### config.mk
export PLATFORM = ihp-sg13g2
export DESIGN_NAME = alu_share_arb
export DESIGN_NICKNAME = d
export VERILOG_FILES = /design/src/rtl/alu_share_arb.sv
export SDC_FILE = /design/constraint.sdc
export NUM_CORES = 1
export LEC_CHECK = 0
export BUFFER_PORTS_ARGS = -buffer_cell sg13g2_buf_1
export CORE_MARGIN = 25
export CORE_UTILIZATION = 33
export CTS_BUF_LIST = sg13g2_buf_2
export DETAILED_ROUTE_END_ITERATION = 10
export HOLD_SLACK_MARGIN = 0.03
export PLACE_DENSITY = 0.72
export REMOVE_ABC_BUFFERS = 1
export SLEW_MARGIN = 20
export SYNTH_ARGS = -nofsm -noshare
export SYNTH_HDL_FRONTEND = slang
export SYNTH_SLANG_ARGS = --single-unit
### constraint.sdc
create_clock -name clk -period 0.82 [get_ports clk]
set_input_delay 0 -clock clk [delete_from_list [all_inputs] [get_ports clk]]
set_output_delay 0 -clock clk [all_outputs]
set_load 0.05 [all_outputs]
### src/rtl/alu_share_arb.sv
// Round-robin arbiter that lends one shared combinational ALU to two clients.
// One operation is in flight at a time: IDLE -> EXEC -> RESP -> IDLE.
module alu_share_arb #(
    parameter int W = 32
) (
    input  logic         clk,
    input  logic         rst_n,

    input  logic         req0_valid,
    output logic         req0_ready,
    input  logic [2:0]   req0_opc,
    input  logic [W-1:0] req0_a,
    input  logic [W-1:0] req0_b,
    output logic         rsp0_valid,
    input  logic         rsp0_ready,
    output logic [W-1:0] rsp0_w,
    output logic         rsp0_zero,
    output logic         rsp0_err,

    input  logic         req1_valid,
    output logic         req1_ready,
    input  logic [2:0]   req1_opc,
    input  logic [W-1:0] req1_a,
    input  logic [W-1:0] req1_b,
    output logic         rsp1_valid,
    input  logic         rsp1_ready,
    output logic [W-1:0] rsp1_w,
    output logic         rsp1_zero,
    output logic         rsp1_err,

    output logic [2:0]   alu_opc,
    output logic [W-1:0] alu_a,
    output logic [W-1:0] alu_b,
    input  logic [W-1:0] alu_w,
    input  logic         alu_zero,

    output logic         busy,
    output logic [1:0]   dbg_state_o
);

    // Handshakes: a transfer happens on a rising edge where valid && ready are
    // both high; a requester keeps valid and its fields stable until then, and
    // the arbiter keeps rsp fields stable while rsp_valid is high.

    typedef enum logic [1:0] {
        IDLE = 2'd0,
        EXEC = 2'd1,
        RESP = 2'd2
    } state_t;

    localparam logic [2:0] OPC_ILLEGAL = 3'b111;

    state_t         state_q;
    logic           prio_q;
    logic           owner_q;
    logic [2:0]     opc_q;
    logic [W-1:0]   a_q;
    logic [W-1:0]   b_q;
    logic [W-1:0]   res_w_q;
    logic           res_zero_q;
    logic           res_err_q;

    logic           is_idle;
    logic           grant1;
    logic           fire0;
    logic           fire1;
    logic           owner_rsp_ready;

    // With both valid the favoured client wins; otherwise whoever is asking.
    assign is_idle    = (state_q == IDLE);
    assign grant1     = (req0_valid && req1_valid) ? prio_q : req1_valid;
    assign req0_ready = is_idle && req0_valid && !grant1;
    assign req1_ready = is_idle && req1_valid && grant1;
    assign fire0      = req0_valid && req0_ready;
    assign fire1      = req1_valid && req1_ready;

    assign owner_rsp_ready = owner_q ? rsp1_ready : rsp0_ready;

    always_ff @(posedge clk or negedge rst_n) begin
        if (!rst_n) begin
            state_q    <= IDLE;
            prio_q     <= 1'b0;
            owner_q    <= 1'b0;
            opc_q      <= 3'b000;
            a_q        <= '0;
            b_q        <= '0;
            res_w_q    <= '0;
            res_zero_q <= 1'b0;
            res_err_q  <= 1'b0;
        end else begin
            case (state_q)
                IDLE: begin
                    if (fire0 || fire1) begin
                        opc_q   <= fire1 ? req1_opc : req0_opc;
                        a_q     <= fire1 ? req1_a : req0_a;
                        b_q     <= fire1 ? req1_b : req0_b;
                        owner_q <= fire1;
                        state_q <= EXEC;
                    end
                end
                EXEC: begin
                    // An illegal opcode never trusts whatever the ALU produced.
                    if (opc_q == OPC_ILLEGAL) begin
                        res_w_q    <= '0;
                        res_zero_q <= 1'b1;
                        res_err_q  <= 1'b1;
                    end else begin
                        res_w_q    <= alu_w;
                        res_zero_q <= alu_zero;
                        res_err_q  <= 1'b0;
                    end
                    state_q <= RESP;
                end
                RESP: begin
                    if (owner_rsp_ready) begin
                        prio_q  <= ~owner_q;
                        state_q <= IDLE;
                    end
                end
                default: state_q <= IDLE;
            endcase
        end
    end

    assign rsp0_valid = (state_q == RESP) && !owner_q;
    assign rsp1_valid = (state_q == RESP) && owner_q;
    assign rsp0_w     = res_w_q;
    assign rsp0_zero  = res_zero_q;
    assign rsp0_err   = res_err_q;
    assign rsp1_w     = res_w_q;
    assign rsp1_zero  = res_zero_q;
    assign rsp1_err   = res_err_q;

    // The ALU sees a quiet all-zero ADD except while the granted op executes.
    assign alu_opc = (state_q == EXEC) ? opc_q : 3'b000;
    assign alu_a   = (state_q == EXEC) ? a_q : '0;
    assign alu_b   = (state_q == EXEC) ? b_q : '0;

    assign busy        = !is_idle;
    assign dbg_state_o = state_q;

endmodule

# --- Yosys cells after proc, flatten, opt, wreduce, memory -nomap -nowiden ---
# Index checks and enable logic that the tools add are counted.
# Widths: inputs -> output; s select.
word_totals:
  register_bits: 105
  input_bits: 173
  elab_cells: 46
  out_inout_bits: 142
op_classes:
  muxes: 14
  n_bitwise: 1
  n_reduce_logical: 17
  eq_ne: 5
op_table:
  columns: ["cell", "n"]
  rows:
  - ["$mux 32", 5]
  - ["$logic_and 1x1->1", 9]
  - ["$mux 3", 2]
  - ["$pmux 2 s3", 1]
  - ["$reduce_and 2->1", 3]
  - ["$mux 1", 4]
  - ["$mux 2", 2]
  - ["$eq 3x3->1 const B", 1]
  - ["$logic_not 1->1", 3]
  - ["$eq 2x1->1 const B", 1]
  - ["$eq 2x2->1 const B", 1]
  - ["$logic_not 2->1", 1]
  - ["$ne 2x1->1 const B", 1]
  - ["$ne 2x2->1 const B", 1]
  - ["$logic_or 1x1->1", 1]
  - ["$not 1->1", 1]

# --- Depth between registers and ports, before layout ---
# Gate-level depths: netlist of run 1.
depth:
  ltp_word: 8
  ltp_mapped: 7
  depth_no_buf: 4

# --- Least setup slack after synthesis of run 1 ---
# Ideal clock, no wire load.
synth_path:
  path_kind: "register to register"
  from: "register state_q[0] (netlist: dbg_state_o[0])"
  to: "register owner_q"
  path_stages_with_launch: 7
  n_path_buf: 2
  arrival_time_ns: 0.991
  required_ns: 0.701
  setup_time_ns: 0.119
  synth_period_minus_slack_ns: 1.110
  slack_ns: -0.290
  cell_sequence: "dfrbpq_1 nor2_2 nand3_1 buf_4 buf_8 inv_1 a21o_1"
synth_via:
  elab_chain_len: 6
  word_cells_on_any_way: 9
  classes_between: "reduce/logical: 9"
synth_lines:
  columns: ["item", "line_no", "source"]
  rows:
  - ["start, declared", "53", "state_t state_q;"]
  - ["start signal, assigned", "81", "state_q <= IDLE;"]
  - ["start signal, assigned", "98", "state_q <= EXEC;"]
  - ["start signal, assigned", "112", "state_q <= RESP;"]
  - ["$logic_not 2->1 *", "70", "assign is_idle = (state_q == IDLE);"]
  - ["$logic_and 1x1->1 * (2 in a row)", "73", "assign req1_ready = is_idle && req1_valid && grant1;"]
  - ["net req1_ready", "21", "output logic req1_ready,"]
  - ["$logic_and 1x1->1 *", "75", "assign fire1 = req1_valid && req1_ready;"]
  - ["$logic_or 1x1->1", "93", "if (fire0 || fire1) begin"]
  - ["$reduce_and 2->1 (no source line)", null, null]
  - ["end signal, assigned", "97", "owner_q <= fire1;"]
  - ["end, declared", "55", "logic owner_q;"]
# The timed path passes the listed nets; every way through them passes the cells marked *.
# A chain may end at the register's enable or synchronous reset.

# --- Worst setup path after layout of run 1 ---
layout_path:
  from: "register state_q[1] (netlist: dbg_state_o[1])"
  to: "output port alu_b[25]"
layout_via:
  elab_chain_len: 2
layout_lines:
  columns: ["item", "line_no", "source"]
  rows:
  - ["$eq 2x1->1", "137", "assign alu_b = (state_q == EXEC) ? b_q : '0;"]
  - ["$mux 32", "137", null]
  - ["end, declared", "33", "output logic [W-1:0] alu_b,"]
# Every way passes these cells.

==> impl_results.md, run 1 <==
- Final Net Count: 1208
- Well-Tap Cells: 0
- Die Wd: 221 um
- DP HPWL: 24.5 mm
- Final count of hold timing violations: 0
- Hold Path Sink: owner_q$_DFFE_PN0P_
- Worst vdd ir: between 40000 and 50000 uV
- Clock Pin Slew Worst Setup and Hold Paths: roughly 100 ps
- Vias in the first global route: about 5900
- Period utilization: 159%
- Hold buffer count at cts: 170
- Initial antenna violation count: 0
- Worst slew margin: approximately 90%
- FF+latch count, synth: about 110
- RR Endpoint: b_q[27]$_DFFE_PN0P_
- Final Power: 34800 uW
- Cells after Synth: 465
- Num rows: between 40 and 50
- Pre-antenna DRT Iters: 4
- Top area cells in the synthesized netlist: dfrbpq_1, mux2_1, and2_1, a22oi_1, buf_8
- Setup Crit Path Kind: reg2out
- GRT Util Overall: 10.0%
- Leak: 0.863 uW
- Area of the multi-input gates: 0.00364 sq mm
- Min-Delay Path Class: in2reg
- Yosys top cell by area: dfrbpq_1
- Critical path arrival: roughly 1300 ps
- Setup TNS: -68260 ps
- Largest net degree at the start of global routing: 17
- Violated checks: fanout limit, setup timing
- Setup ws final: -488 ps
- Reg-to-reg slack, setup: -440 ps
- Max Root-Sink Buffers: 2
- Remaining antenna violation count after routing: 0
- Port bufs: ~310
- Final setup viols: 179
- Fmax: around 0.76 GHz
- Post-synthesis sequential area ratio: 53.2%
- Max-Cap Viols: 0
- Drt drc: 0
- Synth warn: 1
- WL/cell: 38.3 um
- Routability cong.: 0.647
- Synthesized area per cell: ~21 sq um
- Fillers: approximately 1200
- CTS root buffer: buf_2
- R2R cell count: 10
- P&R area growth vs syn: 95.9%
- Die Ht: 221 um
- Top cell type's share of synthesized area: 53.2%
- IO Count: 315
- Antenna fix cells: 0
- Min Clock Period, post-route: 1310 ps
- Drt total wl: 39.8 mm
- Clock sink count: ~110
- Worst skew pair latency: 390 ps
- Via count: 5802
- Hold_sp: req0_valid
- Pwr dens: 1830 mW/mm^2
- Initial Util: 34.1%
- H-Tree Depth: 4
- Crit. End Element: primary output
- First DRT Iteration DRCs: ~350
- WP data required: 820 ps
- Cell variety after synth: 19
- RR Startpoint: dbg_state_o[0]$_DFFE_PN0P_
- First-pass GRT wire length: ~52 mm
- Status: finished, violations left
- Hold depth: 5
- Via/cell ratio: around 5.6
- Mapped cell area: 0.00968 sq mm
- Worst Path Max Fanout: 8
- Least-Margin Pin Slew: 243 ps
- Worst Setup Start Kind: register
- Core ar.: 0.0283 sq mm
- Final core utilization: 66.9%
- Worst Clk Skew: 22.0 ps
- Max-fanout violation count: 1
- Final-report max-slew violation count: 0
- Grt total ovfl: 0
- CTS tree: done
- Die footprint: 0.0489 sq mm
- FF+latch area: 0.00520 sq mm
- TritonCTS Buffers: 17
- Unrepaired setup endpoints after global routing: true
- Share of cells above drive strength 1: 28.3%
[cell usage in the layout, fill, tap and decap left out]
cell,instances
dfrbpq_1,73
inv_2,1
mux2_1,134
buf_2,33
buf_8,122
and2_2,9
inv_8,1
and2_1,60
a21oi_2,2
a21oi_1,2
nand3_1,2
buf_16,33
buf_1,220
nor2_1,1
a22oi_1,33
buf_4,56
nor2b_2,1
nand2_2,2
inv_1,43
nor2_2,2
nand2b_1,3
a21o_1,1
o21ai_1,3
dfrbpq_2,32
dlygate4sd3_1,170
nor2b_1,1
[area by class of cell]
cell class | count | area share (%)
Clock buffer | 17 | 0.813
Clock inverter | 7 | 0.201
Inverter | 38 | 1.17
Multi-Input combinational cell | 256 | 19.2
Sequential cell | 105 | 27.4
Timing Repair Buffer | 617 | 51.2
[cell families after synthesis]
logic type | synth area share (%)
AO/OA/AOI/OAI | 4.49
buffers and inverters | 9.64
flip-flops | 53.2
multiplexers | 25.1
AND/OR/NAND/NOR | 7.58
[synthesized netlist by cell type]
| master | instances |
|---|---|
| mux2_1 | 134 |
| nor2_2 | 1 |
| nand3_1 | 2 |
| and2_1 | 69 |
| buf_8 | 13 |
| nand2_1 | 1 |
| buf_1 | 40 |
| nor2b_1 | 2 |
| dfrbpq_1 | 105 |
| a21o_1 | 1 |
| buf_2 | 11 |
| buf_4 | 2 |
| a21oi_1 | 4 |
| inv_1 | 38 |
| nor2_1 | 2 |
| nand2b_1 | 3 |
| a22oi_1 | 33 |
| nand2_2 | 1 |
| o21ai_1 | 3 |
[timing repair]
| item | 4_1_cts | 5_1_grt |
|---|---|---|
| endpoints found under the hold margin | 110 | 2 |
| pin swaps | 40 | 5 |
| endpoints found under the setup margin | 229 | 247 |
| setup buffers | 23 | 30 |
| resized for setup | 150 | 183 |
[through the flow]
step	setup WS (ps)	std cells	hold slack, ps	instance area (sq um)
after global placement	-156	805	166	13600
after detailed placement	-310	806	169	13600
after global routing	-638	1040	-46.7	19000
after CTS	-489	1020	-45.2	17800
final	-488	1040	29.4	19000
after floorplan	-2860	399	96.9	8950
[power breakdown]
group | switching, uW | internal, uW
registers | 1240 | 10500
logic | 9760 | 11700
clock network | 1160 | 434
[flip-flops by register name, indices dropped and copies added (netlist names)]
name,flops
opc_q,3
dbg_state_o,2
rsp0_w,32
prio_q,1
b_q,32
a_q,32
rsp0_zero,1
rsp0_err,1
owner_q,1
[layer usage]
metal,vias up,wire [um],global-route usage (%)
Metal5,-,0,0
Metal1,2767,-,-
Metal4,0,1910,0.715
Metal2,2825,21200,25.6
Metal3,210,16700,14.9
[critical path, stage by stage, from the launching register on]
cell	delay, ps
dfrbpq_1	210
buf_2	70
nor2b_1	70
buf_2	110
buf_8	100
buf_16	80
buf_16	70
and2_1	110
buf_8	100
[worst max path at each step]
stage                          startpoint                     end  slack, ps  cells past startpoint
2_1_floorplan  dbg_state_o[0]$_DFFE_PN0P_     owner_q$_DFFE_PN0P_      -2860                      4
3_3_place_gp   dbg_state_o[0]$_DFFE_PN0P_     b_q[25]$_DFFE_PN0P_       -160                      6
3_5_place_dp   dbg_state_o[1]$_DFFE_PN0P_  rsp0_w[14]$_DFFE_PN0P_       -310                      9
4_1_cts        dbg_state_o[0]$_DFFE_PN0P_               alu_a[26]       -490                      7
5_1_grt        dbg_state_o[1]$_DFFE_PN0P_               alu_b[25]       -640                      8
6_report       dbg_state_o[1]$_DFFE_PN0P_               alu_b[25]       -490                      8
Note: power is estimated with default switching activity, not from simulation.
==> inputs of run 2 (changes only) <==
--- a/config.mk
+++ b/config.mk
@@ -6,6 +6,7 @@
 export NUM_CORES = 1
 export LEC_CHECK = 0
 export BUFFER_PORTS_ARGS = -buffer_cell sg13g2_buf_1
+export CAP_MARGIN = 20
 export CORE_MARGIN = 25
 export CORE_UTILIZATION = 33
 export CTS_BUF_LIST = sg13g2_buf_2
==> constraint.sdc (replaced) <==
create_clock -name clk -period 0.82 [get_ports clk]
set_input_delay 0 -clock clk [delete_from_list [all_inputs] [get_ports clk]]
set_output_delay 0 -clock clk [all_outputs]
set_load 0.02 [all_outputs]
==> run 2 against run 1 <==
  * The run still ends with fanout limit, setup timing unresolved
  * Global-route usage fell by 0.11 points
  * Via count rose by 3.9%
  * Sequential power barely moved
  * Count of clock-buffer cells in the layout did not move
  * Sequential cell count did not move
  * Critical endpoint is now a_q[6]$_DFFE_PN0P_
  * Largest power group unchanged
  * Highest routed layer is now Metal5
==> impl_results.md, run 2 (synthesis gave the netlist of run 1 again) <==
- Status: finished, violations left
- Violated checks: fanout limit, setup timing
- Most frequent cells in the layout: buf_1, dlygate4sd3_1, mux2_1
- Critical path arrival: 1490 ps (+180 ps)
- Worst Setup Start Kind: register
- Unrepaired setup endpoints after global routing: true
- Max Root-Sink Buffers: 2 (unchanged)
- Final setup viols: 178 (-0.56%)
- Worst skew pair latency: 370 ps (-20 ps)
- WL/cell: 39.1 um (+2.1%)
- Metal2 Wirelength: 20.8 mm (-2.0%)
- Share of cells above drive strength 1: 25.5% (-2.8 points)
- Port bufs: 314 (unchanged)
- Routability cong.: 0.646 (-0.25%)
- Worst vdd ir: 15700 uV (-61%)
- Fillers: 1197 (+3.5%)
- Period utilization: 151% (-8.3 points)
- WL Metal3: 16.9 mm (+1.1%)
- Final-report max-slew violation count: 0 (unchanged)
- Final Net Count: 1203 (-0.41%)
- IO Count: 315 (unchanged)
- Crit path max-delay family: buffers and inverters
- Drt drc: 0 (unchanged)
- Crit. End Element: register
- First DRT Iteration DRCs: 459 (+31%)
- Drt total wl: 40.4 mm (+1.6%)
- GRT Util Overall: 9.89% (-0.11 points)
- CP Buf/Inv Count: 7 (+1)
- Die footprint: 0.0489 sq mm (unchanged)
- Remaining antenna violation count after routing: 0 (unchanged)
- Core ar.: 0.0283 sq mm (unchanged)
- Initial Util: 34.1% (unchanged)
- Setup Crit Path Kind: reg2reg
- CTS root buffer: buf_2
- Pwr dens: 1660 mW/mm^2 (-9.7%)
- TritonCTS Buffers: 17 (unchanged)
- Crit-path max cell delay: 210 ps (about the same)
- Largest net degree at the start of global routing: 17 (unchanged)
- Num rows: 44 (unchanged)
- Grt total ovfl: 0 (unchanged)
- Most common cell after layout, fill and taps aside: buf_1
- DP HPWL: 23.8 mm (-2.9%)
- CTS tree: done
- Clock sink count: 105 (unchanged)
- Least-Margin Pin Slew: 237 ps (-5.43 ps)
- H-Tree Depth: 4 (unchanged)
- Antenna fix cells: 0 (unchanged)
- Post-DP Area: 0.0124 sq mm (-8.5%)
- Via/cell ratio: 5.82 (+4.4%)
- Leak: 0.889 uW (+3.0%)
- Via count: 6026 (+3.9%)
- Min-Delay Path Class: in2reg
- Initial antenna violation count: 0 (unchanged)
- Setup ws final: -420 ps (+68.0 ps)
- First-pass GRT wire length: 51.7 mm (-0.86%)
- Hold buffer count at cts: 170 (unchanged)
- Die Ht: 221 um (unchanged)
- WP data required: 1070 ps (+250 ps)
- Metal4 WL: 2.77 mm (+45%)
- Pre-antenna DRT Iters: 4 (unchanged)
- Fmax: 0.807 GHz (+5.5%)
- Max-fanout violation count: 1 (unchanged)
- Final count of hold timing violations: 0 (unchanged)
- Worst Clk Skew: 15.9 ps (-6.07 ps)
- Worst Path Max Fanout: 8 (unchanged)
- Clock Pin Slew Worst Setup and Hold Paths: 90 ps (about the same)
- P&R area growth vs syn: 87.4%
- Worst slew margin: 90.5% (+0.22 points)
- Crit-path cells: buf_1 > nor2_2 > buf_1 > nand3_1 > buf_4 > buf_8 > buf_16 > buf_16 > buf_4 > mux2_1
- Post-route design area: 0.0181 sq mm (-4.4%)
- DP Worst Slack: -293 ps (+17.0 ps)
- Die Wd: 221 um (unchanged)
- Max-Cap Viols: 0 (unchanged)
- Well-Tap Cells: 0 (unchanged)
- Critical path's slowest cell: dfrbpq_2
- Vias in the first global route: 5977 (+1.2%)
- Min Clock Period, post-route: 1240 ps (-68.0 ps)
[run 2: final cells by class]
| cell class | count | area (sq um) | area share (%) |
|---|---|---|---|
| inverters | 38 | 221 | 1.22 |
| clock buffers | 17 | 154 | 0.851 |
| clock inverters | 7 | 38.1 | 0.210 |
| multi-input cells | 256 | 3660 | 20.2 |
| repair buffers | 612 | 8900 | 49.1 |
| flip-flops and latches | 105 | 5160 | 28.4 |
[run 2: per-stage QoR]
stage / util [%] / hold slack (ps) / cells / TNS, ps / power (uW)
after floorplan: - / 96.9 / 399 / -261500 / 17200
after CTS: 59.9 / 32.6 / 1021 / -53760 / 27000
after detailed placement: 43.9 / 175 / 806 / -18010 / 22100
final: 64.0 / 40.6 / 1035 / -57790 / 30000
after global placement: 43.8 / 175 / 802 / -14490 / 21900
after global routing: 64.0 / -6.58 / 1035 / -74600 / 31200
[run 2: timing repair]
action,4_1_cts,5_1_grt
gates resized for setup,186,161
endpoints found under the hold margin,106,1
setup endpoints to repair,178,228
pin swaps,42,6
cloned,0,0
setup buffers,28,17
[run 2: per-layer routing]
| metal | part of all wire, % | track usage (%) |
|---|---|---|
| Metal4 | 6.9 | 1.41 |
| Metal5 | 0.077 | 0 |
| Metal3 | 42 | 14.9 |
| Metal2 | 51 | 24.5 |
[run 2: path summary, 6_finish.rpt]
kind | from | end | slack, ps | cells past startpoint
setup / recovery | dbg_state_o[0]$_DFFE_PN0P_ | a_q[6]$_DFFE_PN0P_ | -420 | 10
hold / removal | req0_valid | dbg_state_o[0]$_DFFE_PN0P_ | 40 | 6
setup reg to reg | dbg_state_o[0]$_DFFE_PN0P_ | a_q[6]$_DFFE_PN0P_ | -420 | 10
hold reg to reg | rsp0_zero$_DFFE_PN0P_ | rsp0_zero$_DFFE_PN0P_ | 340 | 2
max in group asynchronous | rst_n | b_q[14]$_DFFE_PN0P_ | 120 | 5
min in group asynchronous | rst_n | b_q[21]$_DFFE_PN0P_ | 330 | 3
[run 2: worst min-delay path, stage by stage]
cell and delay, ps:
buf_1 70, nand2_2 60, buf_8 80, buf_16 70, buf_16 60, nand2_2 40
[run 2: power breakdown]
| group | internal, uW | switching [uW] | total, uW |
|---|---|---|---|
| registers | 10400 | 1160 | 11500 |
| logic | 10300 | 6650 | 16900 |
| clock network | 434 | 1150 | 1580 |
| total | 21100 | 8960 | 30000 |
